### src/rtl/mem_bus_arb_pkg.sv
`default_nettype none
// ============================================================================
// Module      : mem_bus_arb_pkg
// Description : Shared types and default constants for the two-master
//               memory bus arbiter.
// Revision    : 1.0 - initial release
// ============================================================================
package mem_bus_arb_pkg;

    localparam int          c_DEFAULT_TIMEOUT_CYCLES = 1024;
    localparam logic [31:0] c_DEFAULT_ERR_DATA       = 32'hFFFF_FFFF;

    // Arbiter FSM states, explicit 2-bit encoding
    typedef enum logic [1:0] {
        ST_IDLE  = 2'd0,
        ST_ISSUE = 2'd1,
        ST_WAIT  = 2'd2
    } state_t;

    // One latched master request, as forwarded to the slave bus
    typedef struct packed {
        logic [31:0] data;
        logic [31:0] address;
        logic [2:0]  bhw;
        logic        write_notread;
    } bus_req_t;

endpackage
`default_nettype wire

### src/rtl/rr_arbiter2.sv
`default_nettype none
// ============================================================================
// Module      : rr_arbiter2
// Description : Combinational two-way round-robin pick. A lone requester
//               wins; on a tie the master not granted last time wins.
// Revision    : 1.0 - initial release
// ============================================================================
module rr_arbiter2 (
    input  logic [1:0] i_pending,
    input  logic       i_last_grant,
    output logic       o_grant_valid,
    output logic       o_grant_id
);

    // Winner selection: tie goes to the opposite of the previous grant
    always_comb begin
        o_grant_valid = |i_pending;
        o_grant_id    = 1'b0;
        if (&i_pending) begin
            o_grant_id = ~i_last_grant;
        end else begin
            o_grant_id = i_pending[1];
        end
    end

endmodule
`default_nettype wire

### src/rtl/mem_bus_arbiter.sv
`default_nettype none
// ============================================================================
// Module      : mem_bus_arbiter
// Description : Two-master round-robin arbiter in front of memory_top.
//               Latches one request per master, issues one slave
//               transaction at a time, routes the response back and turns
//               a silent slave into an error response after a timeout.
// Revision    : 1.0 - initial release
// ============================================================================
module mem_bus_arbiter
    import mem_bus_arb_pkg::*;
#(
    parameter int          TIMEOUT_CYCLES = c_DEFAULT_TIMEOUT_CYCLES,
    parameter logic [31:0] ERR_DATA       = c_DEFAULT_ERR_DATA
) (
    input  logic        i_clk,
    input  logic        i_rst_n,
    // master 0 (CPU)
    input  logic [31:0] i_m0_bus_data,
    input  logic [31:0] i_m0_bus_address,
    input  logic        i_m0_bus_DV,
    input  logic [2:0]  i_m0_bhw,
    input  logic        i_m0_write_notread,
    output logic [31:0] o_m0_bus_data,
    output logic        o_m0_bus_DV,
    output logic        o_m0_err,
    output logic        o_m0_overrun,
    // master 1 (DMA / loader)
    input  logic [31:0] i_m1_bus_data,
    input  logic [31:0] i_m1_bus_address,
    input  logic        i_m1_bus_DV,
    input  logic [2:0]  i_m1_bhw,
    input  logic        i_m1_write_notread,
    output logic [31:0] o_m1_bus_data,
    output logic        o_m1_bus_DV,
    output logic        o_m1_err,
    output logic        o_m1_overrun,
    // slave side (memory_top)
    output logic [31:0] o_bus_data,
    output logic [31:0] o_bus_address,
    output logic        o_bus_DV,
    output logic [2:0]  o_bhw,
    output logic        o_write_notread,
    input  logic [31:0] i_bus_data,
    input  logic        i_bus_DV
);

    localparam int c_CNT_W = (TIMEOUT_CYCLES > 1) ? $clog2(TIMEOUT_CYCLES) : 1;
    localparam logic [c_CNT_W-1:0] c_CNT_LAST = c_CNT_W'(TIMEOUT_CYCLES - 1);

    state_t             r_state;
    state_t             w_state_nxt;
    logic [c_CNT_W-1:0] r_cnt;
    logic               r_last_grant;
    logic               r_cur_id;
    logic               r_bus_dv;
    bus_req_t           r_bus_req;

    logic               w_grant_valid;
    logic               w_grant_id;
    logic               w_issue;
    logic               w_rsp_fire;
    logic               w_rsp_timeout;

    logic [1:0]         w_req_dv;
    bus_req_t           w_req_in   [2];
    bus_req_t           w_hold     [2];
    logic [1:0]         w_pending;
    logic [1:0]         w_overrun;
    logic [1:0]         w_rsp_dv;
    logic [1:0]         w_rsp_err;
    logic [31:0]        w_rsp_data [2];

    assign w_req_dv    = {i_m1_bus_DV, i_m0_bus_DV};
    assign w_req_in[0] = {i_m0_bus_data, i_m0_bus_address, i_m0_bhw, i_m0_write_notread};
    assign w_req_in[1] = {i_m1_bus_data, i_m1_bus_address, i_m1_bhw, i_m1_write_notread};

    rr_arbiter2 u_rr_arbiter2 (
        .i_pending     (w_pending),
        .i_last_grant  (r_last_grant),
        .o_grant_valid (w_grant_valid),
        .o_grant_id    (w_grant_id)
    );

    // Per-master request latch, overrun flag and response registers
    generate
        for (genvar i = 0; i < 2; i++) begin : g_master
            localparam logic c_ID = 1'(i);

            bus_req_t    r_hold;
            logic        r_pending;
            logic        r_overrun;
            logic        r_rsp_dv;
            logic        r_rsp_err;
            logic [31:0] r_rsp_data;
            logic        w_mine;

            // Response events are only routed to the master currently granted
            assign w_mine = w_rsp_fire && (r_cur_id == c_ID);

            // Capture a strobe into an empty slot; a strobe into a full slot is dropped and flagged
            always_ff @(posedge i_clk) begin
                if (!i_rst_n) begin
                    r_hold    <= '0;
                    r_pending <= 1'b0;
                    r_overrun <= 1'b0;
                end else begin
                    if (w_req_dv[i]) begin
                        if (!r_pending) begin
                            r_hold    <= w_req_in[i];
                            r_pending <= 1'b1;
                        end else begin
                            r_overrun <= 1'b1;
                        end
                    end
                    if (w_mine) begin
                        r_pending <= 1'b0;
                    end
                end
            end

            // Register the response one cycle after the slave answers (or times out)
            always_ff @(posedge i_clk) begin
                if (!i_rst_n) begin
                    r_rsp_dv   <= 1'b0;
                    r_rsp_err  <= 1'b0;
                    r_rsp_data <= '0;
                end else begin
                    r_rsp_dv  <= w_mine;
                    r_rsp_err <= w_mine && w_rsp_timeout;
                    if (w_mine) begin
                        r_rsp_data <= w_rsp_timeout ? ERR_DATA : i_bus_data;
                    end
                end
            end

            assign w_hold[i]     = r_hold;
            assign w_pending[i]  = r_pending;
            assign w_overrun[i]  = r_overrun;
            assign w_rsp_dv[i]   = r_rsp_dv;
            assign w_rsp_err[i]  = r_rsp_err;
            assign w_rsp_data[i] = r_rsp_data;
        end
    endgenerate

    // FSM state register
    always_ff @(posedge i_clk) begin
        if (!i_rst_n) begin
            r_state <= ST_IDLE;
        end else begin
            r_state <= w_state_nxt;
        end
    end

    // FSM next state plus issue / response / timeout decode
    always_comb begin
        w_state_nxt   = r_state;
        w_issue       = 1'b0;
        w_rsp_fire    = 1'b0;
        w_rsp_timeout = 1'b0;
        case (r_state)
            ST_IDLE: begin
                if (w_grant_valid) begin
                    w_issue     = 1'b1;
                    w_state_nxt = ST_ISSUE;
                end
            end
            ST_ISSUE: begin
                w_state_nxt = ST_WAIT;
                if (i_bus_DV) begin
                    w_rsp_fire  = 1'b1;
                    w_state_nxt = ST_IDLE;
                end
            end
            ST_WAIT: begin
                if (i_bus_DV) begin
                    w_rsp_fire  = 1'b1;
                    w_state_nxt = ST_IDLE;
                end else if (r_cnt == c_CNT_LAST) begin
                    w_rsp_fire    = 1'b1;
                    w_rsp_timeout = 1'b1;
                    w_state_nxt   = ST_IDLE;
                end
            end
            default: w_state_nxt = ST_IDLE;
        endcase
    end

    // Timeout counter: cleared on issue, counts while waiting for the slave
    always_ff @(posedge i_clk) begin
        if (!i_rst_n) begin
            r_cnt <= '0;
        end else if (r_state == ST_ISSUE) begin
            r_cnt <= '0;
        end else if (r_state == ST_WAIT) begin
            r_cnt <= r_cnt + c_CNT_W'(1);
        end
    end

    // Slave-side request registers, issue strobe and round-robin history
    always_ff @(posedge i_clk) begin
        if (!i_rst_n) begin
            r_bus_req    <= '0;
            r_bus_dv     <= 1'b0;
            r_cur_id     <= 1'b0;
            r_last_grant <= 1'b1;
        end else begin
            r_bus_dv <= w_issue;
            if (w_issue) begin
                r_bus_req <= w_hold[w_grant_id];
                r_cur_id  <= w_grant_id;
            end
            if (w_rsp_fire) begin
                r_last_grant <= r_cur_id;
            end
        end
    end

    assign o_bus_data      = r_bus_req.data;
    assign o_bus_address   = r_bus_req.address;
    assign o_bhw           = r_bus_req.bhw;
    assign o_write_notread = r_bus_req.write_notread;
    assign o_bus_DV        = r_bus_dv;

    assign o_m0_bus_data = w_rsp_data[0];
    assign o_m0_bus_DV   = w_rsp_dv[0];
    assign o_m0_err      = w_rsp_err[0];
    assign o_m0_overrun  = w_overrun[0];
    assign o_m1_bus_data = w_rsp_data[1];
    assign o_m1_bus_DV   = w_rsp_dv[1];
    assign o_m1_err      = w_rsp_err[1];
    assign o_m1_overrun  = w_overrun[1];

endmodule
`default_nettype wire
### config.mk
export PLATFORM = asap7
export DESIGN_NAME = mem_bus_arbiter
export DESIGN_NICKNAME = d
export VERILOG_FILES = /design/src/rtl/mem_bus_arb_pkg.sv /design/src/rtl/rr_arbiter2.sv /design/src/rtl/mem_bus_arbiter.sv
export SDC_FILE = /design/constraint.sdc
export NUM_CORES = 1
export LEC_CHECK = 0
export ABC_AREA = 0
export BUFFER_PORTS_ARGS = -buffer_cell BUFx4_ASAP7_75t_R
export CAP_MARGIN = 10
export CORE_MARGIN = 0.75
export CORE_UTILIZATION = 35
export CORNER = WC
export DETAILED_ROUTE_END_ITERATION = 10
export PLACE_DENSITY = 0.65
export REMOVE_ABC_BUFFERS = 1
export SYNTH_ARGS = -nofsm -noshare
export SYNTH_HDL_FRONTEND = slang
export SYNTH_SLANG_ARGS = --single-unit
export TNS_END_PERCENT = 50
### constraint.sdc
# times in ps, capacitances in fF
create_clock -name i_clk -period 546 [get_ports i_clk]
set_input_delay 163.8 -clock i_clk [delete_from_list [all_inputs] [get_ports i_clk]]
set_output_delay 163.8 -clock i_clk [all_outputs]
set_load 10 [all_outputs]
==> results of run 1 <==
-- layer usage --
layer,vias to the layer above,part of all wire [%],GRT usage [%]
M3,809,44,15.4
M6,0,0,0
M5,0,3.0,1.82
M7,-,0,0
M1,4742,-,-
M4,155,11,2.98
M2,6810,42,20.9
-- critical path, cell delays in order (launching register included) --
cell	delay, ps
DFFHQNx1	103
OR4x1	81
OR5x2	107
AO21x2	77
BUFx6f	55
OAI22x1	25
-- worst paths after layout --
check	cells after the start	startpoint	slack [ps]	to
worst max-delay path	5	r_cnt[5]	58	o_m1_bus_data[26]
worst min-delay path	1	o_m0_bus_data[13]	77	o_m0_bus_data[13]
worst max register to register	5	r_cnt[5]	58	o_m1_bus_data[26]
worst min register to register	1	o_m0_bus_data[13]	77	o_m0_bus_data[13]
-- metrics by stage --
step,setup TNS [ps],utilization (%)
2_1_floorplan,-119432,-
3_3_place_gp,0,39.2
3_5_place_dp,0,39.2
4_1_cts,0,40.6
5_1_grt,0,40.6
6_report,0,40.6
-- Yosys cell counts (2+ instances only) --
cell type / number / area [µm²]
AND2x2: 42 / 3.67
AND3x1: 8 / 0.700
AO21x1: 73 / 6.39
AOI211x1: 68 / 11.9
AOI21x1: 6 / 0.700
BUFx12f: 6 / 1.57
BUFx2: 229 / 16.7
BUFx3: 7 / 0.612
BUFx6f: 8 / 1.17
DFFHQNx1: 291 / 84.9
INVx1: 183 / 8.00
NAND2x1: 148 / 12.9
NOR2x1: 3 / 0.262
OA211x2: 206 / 24.0
OA21x2: 5 / 0.510
OAI21x1: 2 / 0.233
OAI22x1: 64 / 9.33
OR3x1: 5 / 0.437
OR4x1: 4 / 0.408
OR5x1: 2 / 0.233
OR5x2: 3 / 0.394
XOR2x2: 4 / 0.642
-- power breakdown --
part / total (mW) / switching (mW) / internal, mW
clock network: 0.388 / 0.176 / 0.212
registers: 0.636 / 0.0401 / 0.595
logic: 0.475 / 0.282 / 0.191
-- layout make-up --
cell class / count / share of cell area, %
flip-flops and latches: 291 / 39.5
multi-input cells: 648 / 34.2
repair buffers: 353 / 16.8
inverters: 183 / 3.76
clock buffers: 28 / 3.29
well taps: 170 / 2.31
clock inverters: 4 / 0.149
-- state kept, by name, indices dropped and copies added, names as in the netlist, 2 cells and up --
signal / cells
o_bus_address: 32
o_m0_bus_data: 32
r_state: 2
o_m1_bus_data: 32
o_bus_data: 32
r_cnt: 10
o_bhw: 3
g_master.r_pending: 2
g_master.r_hold: 136
-- cell families after synthesis --
logic type | Yosys count
buffers and inverters | 433
AO/OA/AOI/OAI | 426
flip-flops | 291
AND/OR/NAND/NOR | 217
XOR/XNOR | 5
==> reports/metrics.csv, run 1 <==
stage;metric;value;unit
logic_synthesis;adder-cell share of the synthesized area;0;%
clock_network;Clock Latency Late Sink;126;ps
clock_network;CTS tree;done;
critical_path;Crit path required time;638;ps
power_and_ir_drop;Lkg Pwr;2780;nW
logic_synthesis;syn_area_per_cell;0.136;µm²
floorplanning;die area;604;µm²
timing;fin crit period;488;ps
placement;Post-Place Cells;1645;
floorplanning;Core Area;529;µm²
route;WL M3;1900;µm
finish;footprint of the multi-input gates;73.5;µm²
placement;IO Port Bufs;311;
placement;DP Area;208;µm²
logic_synthesis;async set-or-reset flop fraction in the synthesized netlist;0;%
clock_network;CTS Buf Count;18;
clock_network;H-tree Lvls;1;
power_and_ir_drop;post-route total power;1.50;mW
finish;Register Area;84.9;µm²
clock_network;clk sink count;291;
placement;GPL Wtd Cong;0.547;
power_and_ir_drop;Pwr Density;6980;nW/µm²
route;drt initial violations;237;
critical_path;Crit Path Category;reg2reg;
logic_synthesis;post-synthesis cell type count;27;
clock_network;CTS Hold Bufs;0;
timing;Fin. Hold Viols;0;
timing;final worst path period share;89.3;%
timing;WHS;76.6;ps
route;M2 WL;1810;µm
floorplanning;initial core utilization;35.2;%
global_routing;vias in the first global route;11600;
timing;RSZ-0062 raised after global routing;false;
route;DR vias/cell;7.46;
route;Avg WL per Cell;2.57;µm
run;Max Cap Violations;0;
min_path;Worst Hold Class;reg2reg;
clock_network;post-CTS setup buffers;0;
placement;HPWL Detailed;2920;µm
floorplanning;die span in x;24.6;µm
finish;design area;215;µm²
critical_path;CP Data Arrival Time;580;ps
route;WL final;4310;µm
global_routing;first-pass GRT wire length;6540;µm
timing;Pins Over Slew Limit;0;
global_routing;GRT Resource Usage Total;8.40;%
global_routing;largest net degree at the start of global routing;72;
finish;most common cell after layout, fill and taps aside;BUFx4;
route;DRC viols;0;
floorplanning;Rows;85;
finish;share of cells above drive strength 1;43.3;%
logic_synthesis;Synth Instances;1372;
critical_path;Crit Path Max Fanout;13;
global_routing;GR Overflow Total;0;
finish;diodes inserted;0;
timing;Worst Max-Slew Pin Slew;181;ps
timing;post-route setup slack;58.2;ps
logic_synthesis;compound-cell area share of the yosys netlist;28.6;%
timing;fmax;2050;MHz
logic_synthesis;Seq cells post-synth;291;
timing;clk_skew;11.7;ps
route;antenna viol nets, final;0;
logic_synthesis;Primary FF master, synth;DFFHQNx1;
logic_synthesis;Simple-Gate Fraction of Synth Area;10.3;%
critical_path;critical path capture point type;flip-flop;
route;routed wl M4;464;µm
clock_network;clock tree buffer depth;3;
finish;fill count;2383;
logic_synthesis;cell area after synthesis;186;µm²
route;DR pass1 iterations;4;
logic_synthesis;Syn. warnings;1;
clock_network;Clock Pin Slew Worst Setup and Hold Paths;22;ps
clock_network;post-CTS sizing;0;
logic_synthesis;XOR/XNOR share of the synthesized area;0.430;%
finish;Area Overhead vs Synth;15.4;%
finish;most frequent cells in the layout;BUFx4 (311), DFFHQNx1 (291), OA211x2 (206);
logic_synthesis;register area share after synthesis;45.5;%
critical_path;crit path launch type;flip-flop;
outcome;status;completed;
placement;Post-Place Worst Slack;30.2;ps
floorplanning;Ports;312;
logic_synthesis;main combinational cell family by area after synthesis;compound AO/OA/AOI/OAI gates;
floorplanning;Die Y;24.6;µm
route;via count;12500;
timing;Worst slew margin;43.5;%
timing;final setup vio count;0;
power_and_ir_drop;worst vdd ir;0.00230;V
finish;Layout Nets;1668;
clock_network;Root Buffer;BUFx8;
finish;post-route insts no fill;1677;
(Power assumes the default switching activity.)
==> run 2, diff against run 1 <==
--- a/config.mk
+++ b/config.mk
@@ -12,6 +12,7 @@
 export CORE_UTILIZATION = 35
 export CORNER = WC
 export DETAILED_ROUTE_END_ITERATION = 10
+export MAX_ROUTING_LAYER = M5
 export PLACE_DENSITY = 0.65
 export REMOVE_ABC_BUFFERS = 1
 export SYNTH_ARGS = -nofsm -noshare
==> reports/metrics.csv, run 2 (synthesis results as in run 1) <==
stage;metric;value;unit;change
route;via count;12500;;-0.25%
timing;Worst slew margin;29.2;%;-14 points
global_routing;M2 GRT Util;21.0;%;+0.048 points
finish;most frequent cells in the layout;BUFx4 (311), DFFHQNx1 (291), OA211x2 (206);;
route;Avg WL per Cell;2.59;µm;+0.76%
timing;Pins Over Slew Limit;0;;unchanged
critical_path;CP Data Arrival Time;607;ps;+27 ps
floorplanning;Core Area;529;µm²;unchanged
global_routing;GR Util M4;2.66;%;-0.32 points
floorplanning;Rows;85;;unchanged
timing;fmax;2000;MHz;-2.3%
power_and_ir_drop;worst vdd ir;0.00250;V;+8.7%
critical_path;R2R setup slack;47;ps;-12 ps
power_and_ir_drop;Pwr Density;6970;nW/µm²;about the same
clock_network;CTS tree;done;;
floorplanning;Ports;312;;unchanged
timing;final setup vio count;0;;unchanged
power_and_ir_drop;post-route total power;1.50;mW;-0.18%
finish;most common cell after layout, fill and taps aside;BUFx4;;
timing;Fin. Hold Viols;0;;unchanged
clock_network;clk sink count;291;;unchanged
placement;HPWL Detailed;2930;µm;+0.45%
finish;diodes inserted;0;;unchanged
clock_network;Clock Latency Late Sink;125;ps;about the same
floorplanning;initial core utilization;35.2;%;unchanged
route;DR pass1 iterations;4;;unchanged
placement;Post-Place Cells;1642;;-0.18%
finish;register name with the most flops;g_master.r_hold;;
floorplanning;die span in x;24.6;µm;unchanged
route;DR vias/cell;7.47;;about the same
clock_network;CTS Hold Bufs;0;;unchanged
critical_path;critical path capture point type;flip-flop;;
clock_network;post-CTS setup buffers;0;;unchanged
clock_network;H-tree Lvls;1;;unchanged
floorplanning;Die Y;24.6;µm;unchanged
route;DRC viols;0;;unchanged
global_routing;first-pass GRT wire length;6550;µm;+0.20%
global_routing;GR Util M3;15.6;%;+0.25 points
global_routing;GR Overflow Total;0;;unchanged
global_routing;vias in the first global route;11500;;-0.48%
clock_network;Root Buffer;BUFx8;;
placement;GPL Wtd Cong;0.585;;+7.0%
timing;clk_skew;11.4;ps;-0.350 ps
clock_network;CTS Buf Count;18;;unchanged
timing;final worst path period share;91.5;%;+2.1 points
timing;TNS Setup;0;ps;unchanged
route;WL final;4330;µm;+0.46%
floorplanning;die area;604;µm²;unchanged
outcome;status;completed;;
finish;share of cells above drive strength 1;43.1;%;-0.19 points
global_routing;GRT Resource Usage Total;10.9;%;+2.5 points
critical_path;CP max stage delay;107;ps;about the same
critical_path;slowest library cell on the worst path;OR5x2;;
timing;fin crit period;499;ps;+11.6 ps
timing;WHS;76.5;ps;-0.0856 ps
critical_path;Crit Path Max Fanout;15;;+2
global_routing;Top Usage Layer GRT;M2;;
run;Max Cap Violations;0;;unchanged
critical_path;Crit Path Category;reg2reg;;
finish;Area Overhead vs Synth;15.2;%;
timing;Worst Max-Slew Pin Slew;227;ps;+45.8 ps
finish;post-route insts no fill;1672;;-0.30%
placement;IO Port Bufs;311;;unchanged
global_routing;largest net degree at the start of global routing;68;;-5.6%
min_path;Worst Hold Class;reg2reg;;
finish;max reg flops;136;;unchanged
critical_path;Crit path required time;653;ps;+16 ps
finish;fill count;2432;;+2.1%
route;drt initial violations;212;;-11%
power_and_ir_drop;Lkg Pwr;2770;nW;-0.36%
clock_network;clock tree buffer depth;3;;unchanged
timing;RSZ-0062 raised after global routing;false;;
clock_network;post-CTS sizing;0;;unchanged
critical_path;Cell Chain, Critical Path;OR4x1 -> OR5x2 -> AOI22x1 -> BUFx6f -> OAI22x1;;
critical_path;crit path launch type;flip-flop;;
clock_network;Clock Pin Slew Worst Setup and Hold Paths;22;ps;about the same
finish;Layout Nets;1665;;-0.18%
route;antenna viol nets, final;0;;unchanged
run 2: cell type report:
type | instances | area (µm²) | share of cell area [%]
repair buffers | 350 | 35.9 | 16.7
well taps | 170 | 4.96 | 2.31
clock buffers | 26 | 6.88 | 3.21
flip-flops and latches | 291 | 84.9 | 39.5
clock inverters | 4 | 0.569 | 0.265
multi-input cells | 648 | 73.5 | 34.2
inverters | 183 | 8.08 | 3.76
run 2: metal layers:
metal | wire [µm] | vias to the layer above
M1 | - | 4734
M2 | 1860 | 6797
M3 | 1920 | 791
M4 | 416 | 163
M5 | 129 | 0
M6 | 0 | 0
M7 | 0 | -
run 2: metrics by stage:
step	area [µm²]	setup slack, ps	utilization (%)
floorplan	166	-537	-
global placement	207	25.8	39.2
detailed placement	207	23.8	39.2
CTS	215	49.4	40.6
global route	215	32.7	40.6
finish	215	46.6	40.6
run 2: final timing paths:
path	startpoint	endpoint	cells after the start
worst min register to register	o_m0_bus_data[10]	o_m0_bus_data[10]	1
worst min-delay path	o_m0_bus_data[10]	o_m0_bus_data[10]	1
worst max register to register	r_cnt[5]	o_m1_bus_data[21]	5
worst max-delay path	r_cnt[5]	o_m1_bus_data[21]	5
run 2: critical path: cells and delay by family, from the launching register on:
kind | cells | cell delay, ps
AO/OA/AOI/OAI | 2 | 111
AND/OR/NAND/NOR | 2 | 185
buffers and inverters | 1 | 71
flip-flops | 1 | 102
run 2: power by group:
group	internal, mW	switching [mW]	leakage, nW
clock	0.209	0.175	153
combinational	0.191	0.283	1820
sequential	0.595	0.0406	792
==> run 3, diff against run 2 <==
--- a/config.mk
+++ b/config.mk
@@ -6,14 +6,14 @@
 export NUM_CORES = 1
 export LEC_CHECK = 0
 export ABC_AREA = 0
-export BUFFER_PORTS_ARGS = -buffer_cell BUFx4_ASAP7_75t_R
 export CAP_MARGIN = 10
 export CORE_MARGIN = 0.75
 export CORE_UTILIZATION = 35
 export CORNER = WC
 export DETAILED_ROUTE_END_ITERATION = 10
+export DONT_BUFFER_PORTS = 1
 export MAX_ROUTING_LAYER = M5
-export PLACE_DENSITY = 0.65
+export PLACE_DENSITY = 0.59
 export REMOVE_ABC_BUFFERS = 1
 export SYNTH_ARGS = -nofsm -noshare
 export SYNTH_HDL_FRONTEND = slang
==> reports/metrics.csv, run 3 (synthesis results as in run 1) <==
stage;metric;value;unit;change
power_and_ir_drop;worst vdd ir;0.00203;V;-19%
clock_network;CTS Buf Count;18;;unchanged
timing;fin crit period;486;ps;-13.4 ps
timing;Worst slew margin;20.1;%;-9.1 points
global_routing;vias in the first global route;10100;;-12%
floorplanning;initial core utilization;35.2;%;unchanged
clock_network;Clock Latency Late Sink;125;ps;about the same
route;DRC viols;0;;unchanged
clock_network;Root Buffer;BUFx8;;
critical_path;Crit Path Max Fanout;20;;+5
timing;Worst Max-Slew Pin Slew;256;ps;+29.0 ps
route;DR pass1 iterations;3;;-1
timing;post-route setup slack;60.0;ps;+13.4 ps
finish;diodes inserted;0;;unchanged
placement;Post-Place Cells;1329;;-19%
floorplanning;Core Area;529;µm²;unchanged
critical_path;Crit path required time;654;ps;about the same
critical_path;Crit Path Category;reg2reg;;
power_and_ir_drop;Net Sw Power;481;µW;-3.5%
run;Max Cap Violations;0;;unchanged
timing;RSZ-0062 raised after global routing;false;;
global_routing;GR Overflow Total;0;;unchanged
placement;IO Port Bufs;0;;-100%
power_and_ir_drop;clock power share;27.6;%;+1.9 points
global_routing;largest net degree at the start of global routing;151;;+120%
floorplanning;die area;604;µm²;unchanged
finish;most frequent cells in the layout;DFFHQNx1 (291), OA211x2 (206), INVx1 (181);;
placement;GPL Wtd Cong;0.593;;+1.3%
timing;final worst path period share;89.0;%;-2.4 points
placement;HPWL Detailed;2630;µm;-10%
timing;fmax;2060;MHz;+2.7%
route;drt initial violations;234;;+10%
route;Avg WL per Cell;2.97;µm;+15%
clock_network;post-CTS sizing;0;;unchanged
placement;Post-Place Worst Slack;41.7;ps;+17.9 ps
clock_network;clock tree buffer depth;3;;unchanged
timing;Fin. Hold Viols;0;;unchanged
floorplanning;die span in x;24.6;µm;unchanged
timing;clk_skew;9.72;ps;-1.67 ps
power_and_ir_drop;switching share of power;33.9;%;+0.60 points
route;antenna viol nets, final;0;;unchanged
route;highest routed layer;M5;;
power_and_ir_drop;logic gate share of total power;27.5;%;-4.3 points
finish;Layout Nets;1352;;-19%
finish;register name with the most flops;g_master.r_hold;;
floorplanning;Ports;312;;unchanged
finish;Area Overhead vs Synth;-1.86;%;
global_routing;first-pass GRT wire length;5990;µm;-8.5%
route;DR vias/cell;8.06;;+7.9%
timing;Pins Over Slew Limit;0;;unchanged
critical_path;crit path launch type;flip-flop;;
critical_path;critical path capture point type;flip-flop;;
finish;share of cells above drive strength 1;28.2;%;-15 points
critical_path;CP Data Arrival Time;594;ps;-13 ps
timing;WHS;42.9;ps;-33.6 ps
clock_network;clk sink count;291;;unchanged
power_and_ir_drop;Int Pwr;936;µW;-6.0%
floorplanning;Rows;85;;unchanged
power_and_ir_drop;Lkg Pwr;2010;nW;-27%
clock_network;Clock Pin Slew Worst Setup and Hold Paths;23;ps;about the same
finish;most common cell after layout, fill and taps aside;DFFHQNx1;;
clock_network;CTS tree;done;;
floorplanning;Die Y;24.6;µm;unchanged
route;WL final;4040;µm;-6.5%
route;M2 WL;1700;µm;-8.7%
min_path;Worst Hold Class;in2reg;;
power_and_ir_drop;Pwr Density;7760;nW/µm²;+11%
clock_network;CTS Hold Bufs;0;;unchanged
clock_network;H-tree Lvls;1;;unchanged
timing;final setup vio count;0;;unchanged
outcome;status;completed;;
global_routing;GRT Resource Usage Total;10.1;%;-0.83 points
power_and_ir_drop;sequential fraction of design power;44.9;%;+2.3 points
route;via count;11000;;-12%
finish;max reg flops;136;;unchanged
finish;post-route insts no fill;1360;;-19%
critical_path;R2R setup slack;60;ps;+13 ps
finish;design area;183;µm²;-15%
clock_network;post-CTS setup buffers;0;;unchanged
route;WL M3;1670;µm;-13%
route;routed wl M4;460;µm;+11%
placement;DP Area;175;µm²;-15%
## run 3: cell count changes in the layout (fill, tap and decap cells not counted), sizes merged
cell and delta:
INV -2, BUF -310
## run 3: path summary, 6_finish.rpt
| kind | end | start | cells after the start |
|---|---|---|---|
| worst max-delay path | o_m1_bus_data[31] | r_cnt[5] | 5 |
| worst max register to register | o_m1_bus_data[31] | r_cnt[5] | 5 |
| worst min register to register | o_m0_bus_data[10] | o_m0_bus_data[10] | 1 |
| worst min-delay path | g_master[1].r_pending | i_m1_bus_DV | 2 |
## run 3: stage by stage
stage | utilization, % | TNS (ps) | power, mW
after global placement | 33.1 | 0 | 1.04
final | 34.6 | 0 | 1.42
after detailed placement | 33.1 | 0 | 1.05
after CTS | 34.6 | 0 | 1.43
after floorplan | - | -119432 | 1.02
after global routing | 34.6 | 0 | 1.46
## run 3: worst max-delay path: stages, from the launching register on
cell      delay, ps
DFFHQNx1        103
OR4x1            79
OR5x2           107
AOI22x1          51
BUFx5            89
OAI22x1          31
## run 3: power groups by stage
| stage | clock (mW) | sequential (mW) | combinational, mW |
|---|---|---|---|
| final | 0.392 | 0.637 | 0.390 |
| after detailed placement | 0 | 0.652 | 0.393 |
| after global placement | 0 | 0.652 | 0.393 |
| after floorplan | 0 | 0.647 | 0.373 |
| after CTS | 0.398 | 0.637 | 0.394 |
| after global routing | 0.413 | 0.640 | 0.408 |
## run 3: final cells by class
class / instances / area [µm²]
Timing Repair Buffer: 37 / 3.79
Multi-Input combinational cell: 648 / 73.5
Inverter: 183 / 8.08
Clock inverter: 2 / 0.437
Clock buffer: 29 / 7.28
Sequential cell: 291 / 84.9
Tap cell: 170 / 4.96
Fill cell: 2313 / 346
## run 3: layer usage
metal,track usage (%),vias to the layer above
M1,-,4109
M2,18.6,5960
M3,13.6,690
M4,3.52,198
M5,2.64,0
M6,-,0
M7,-,-
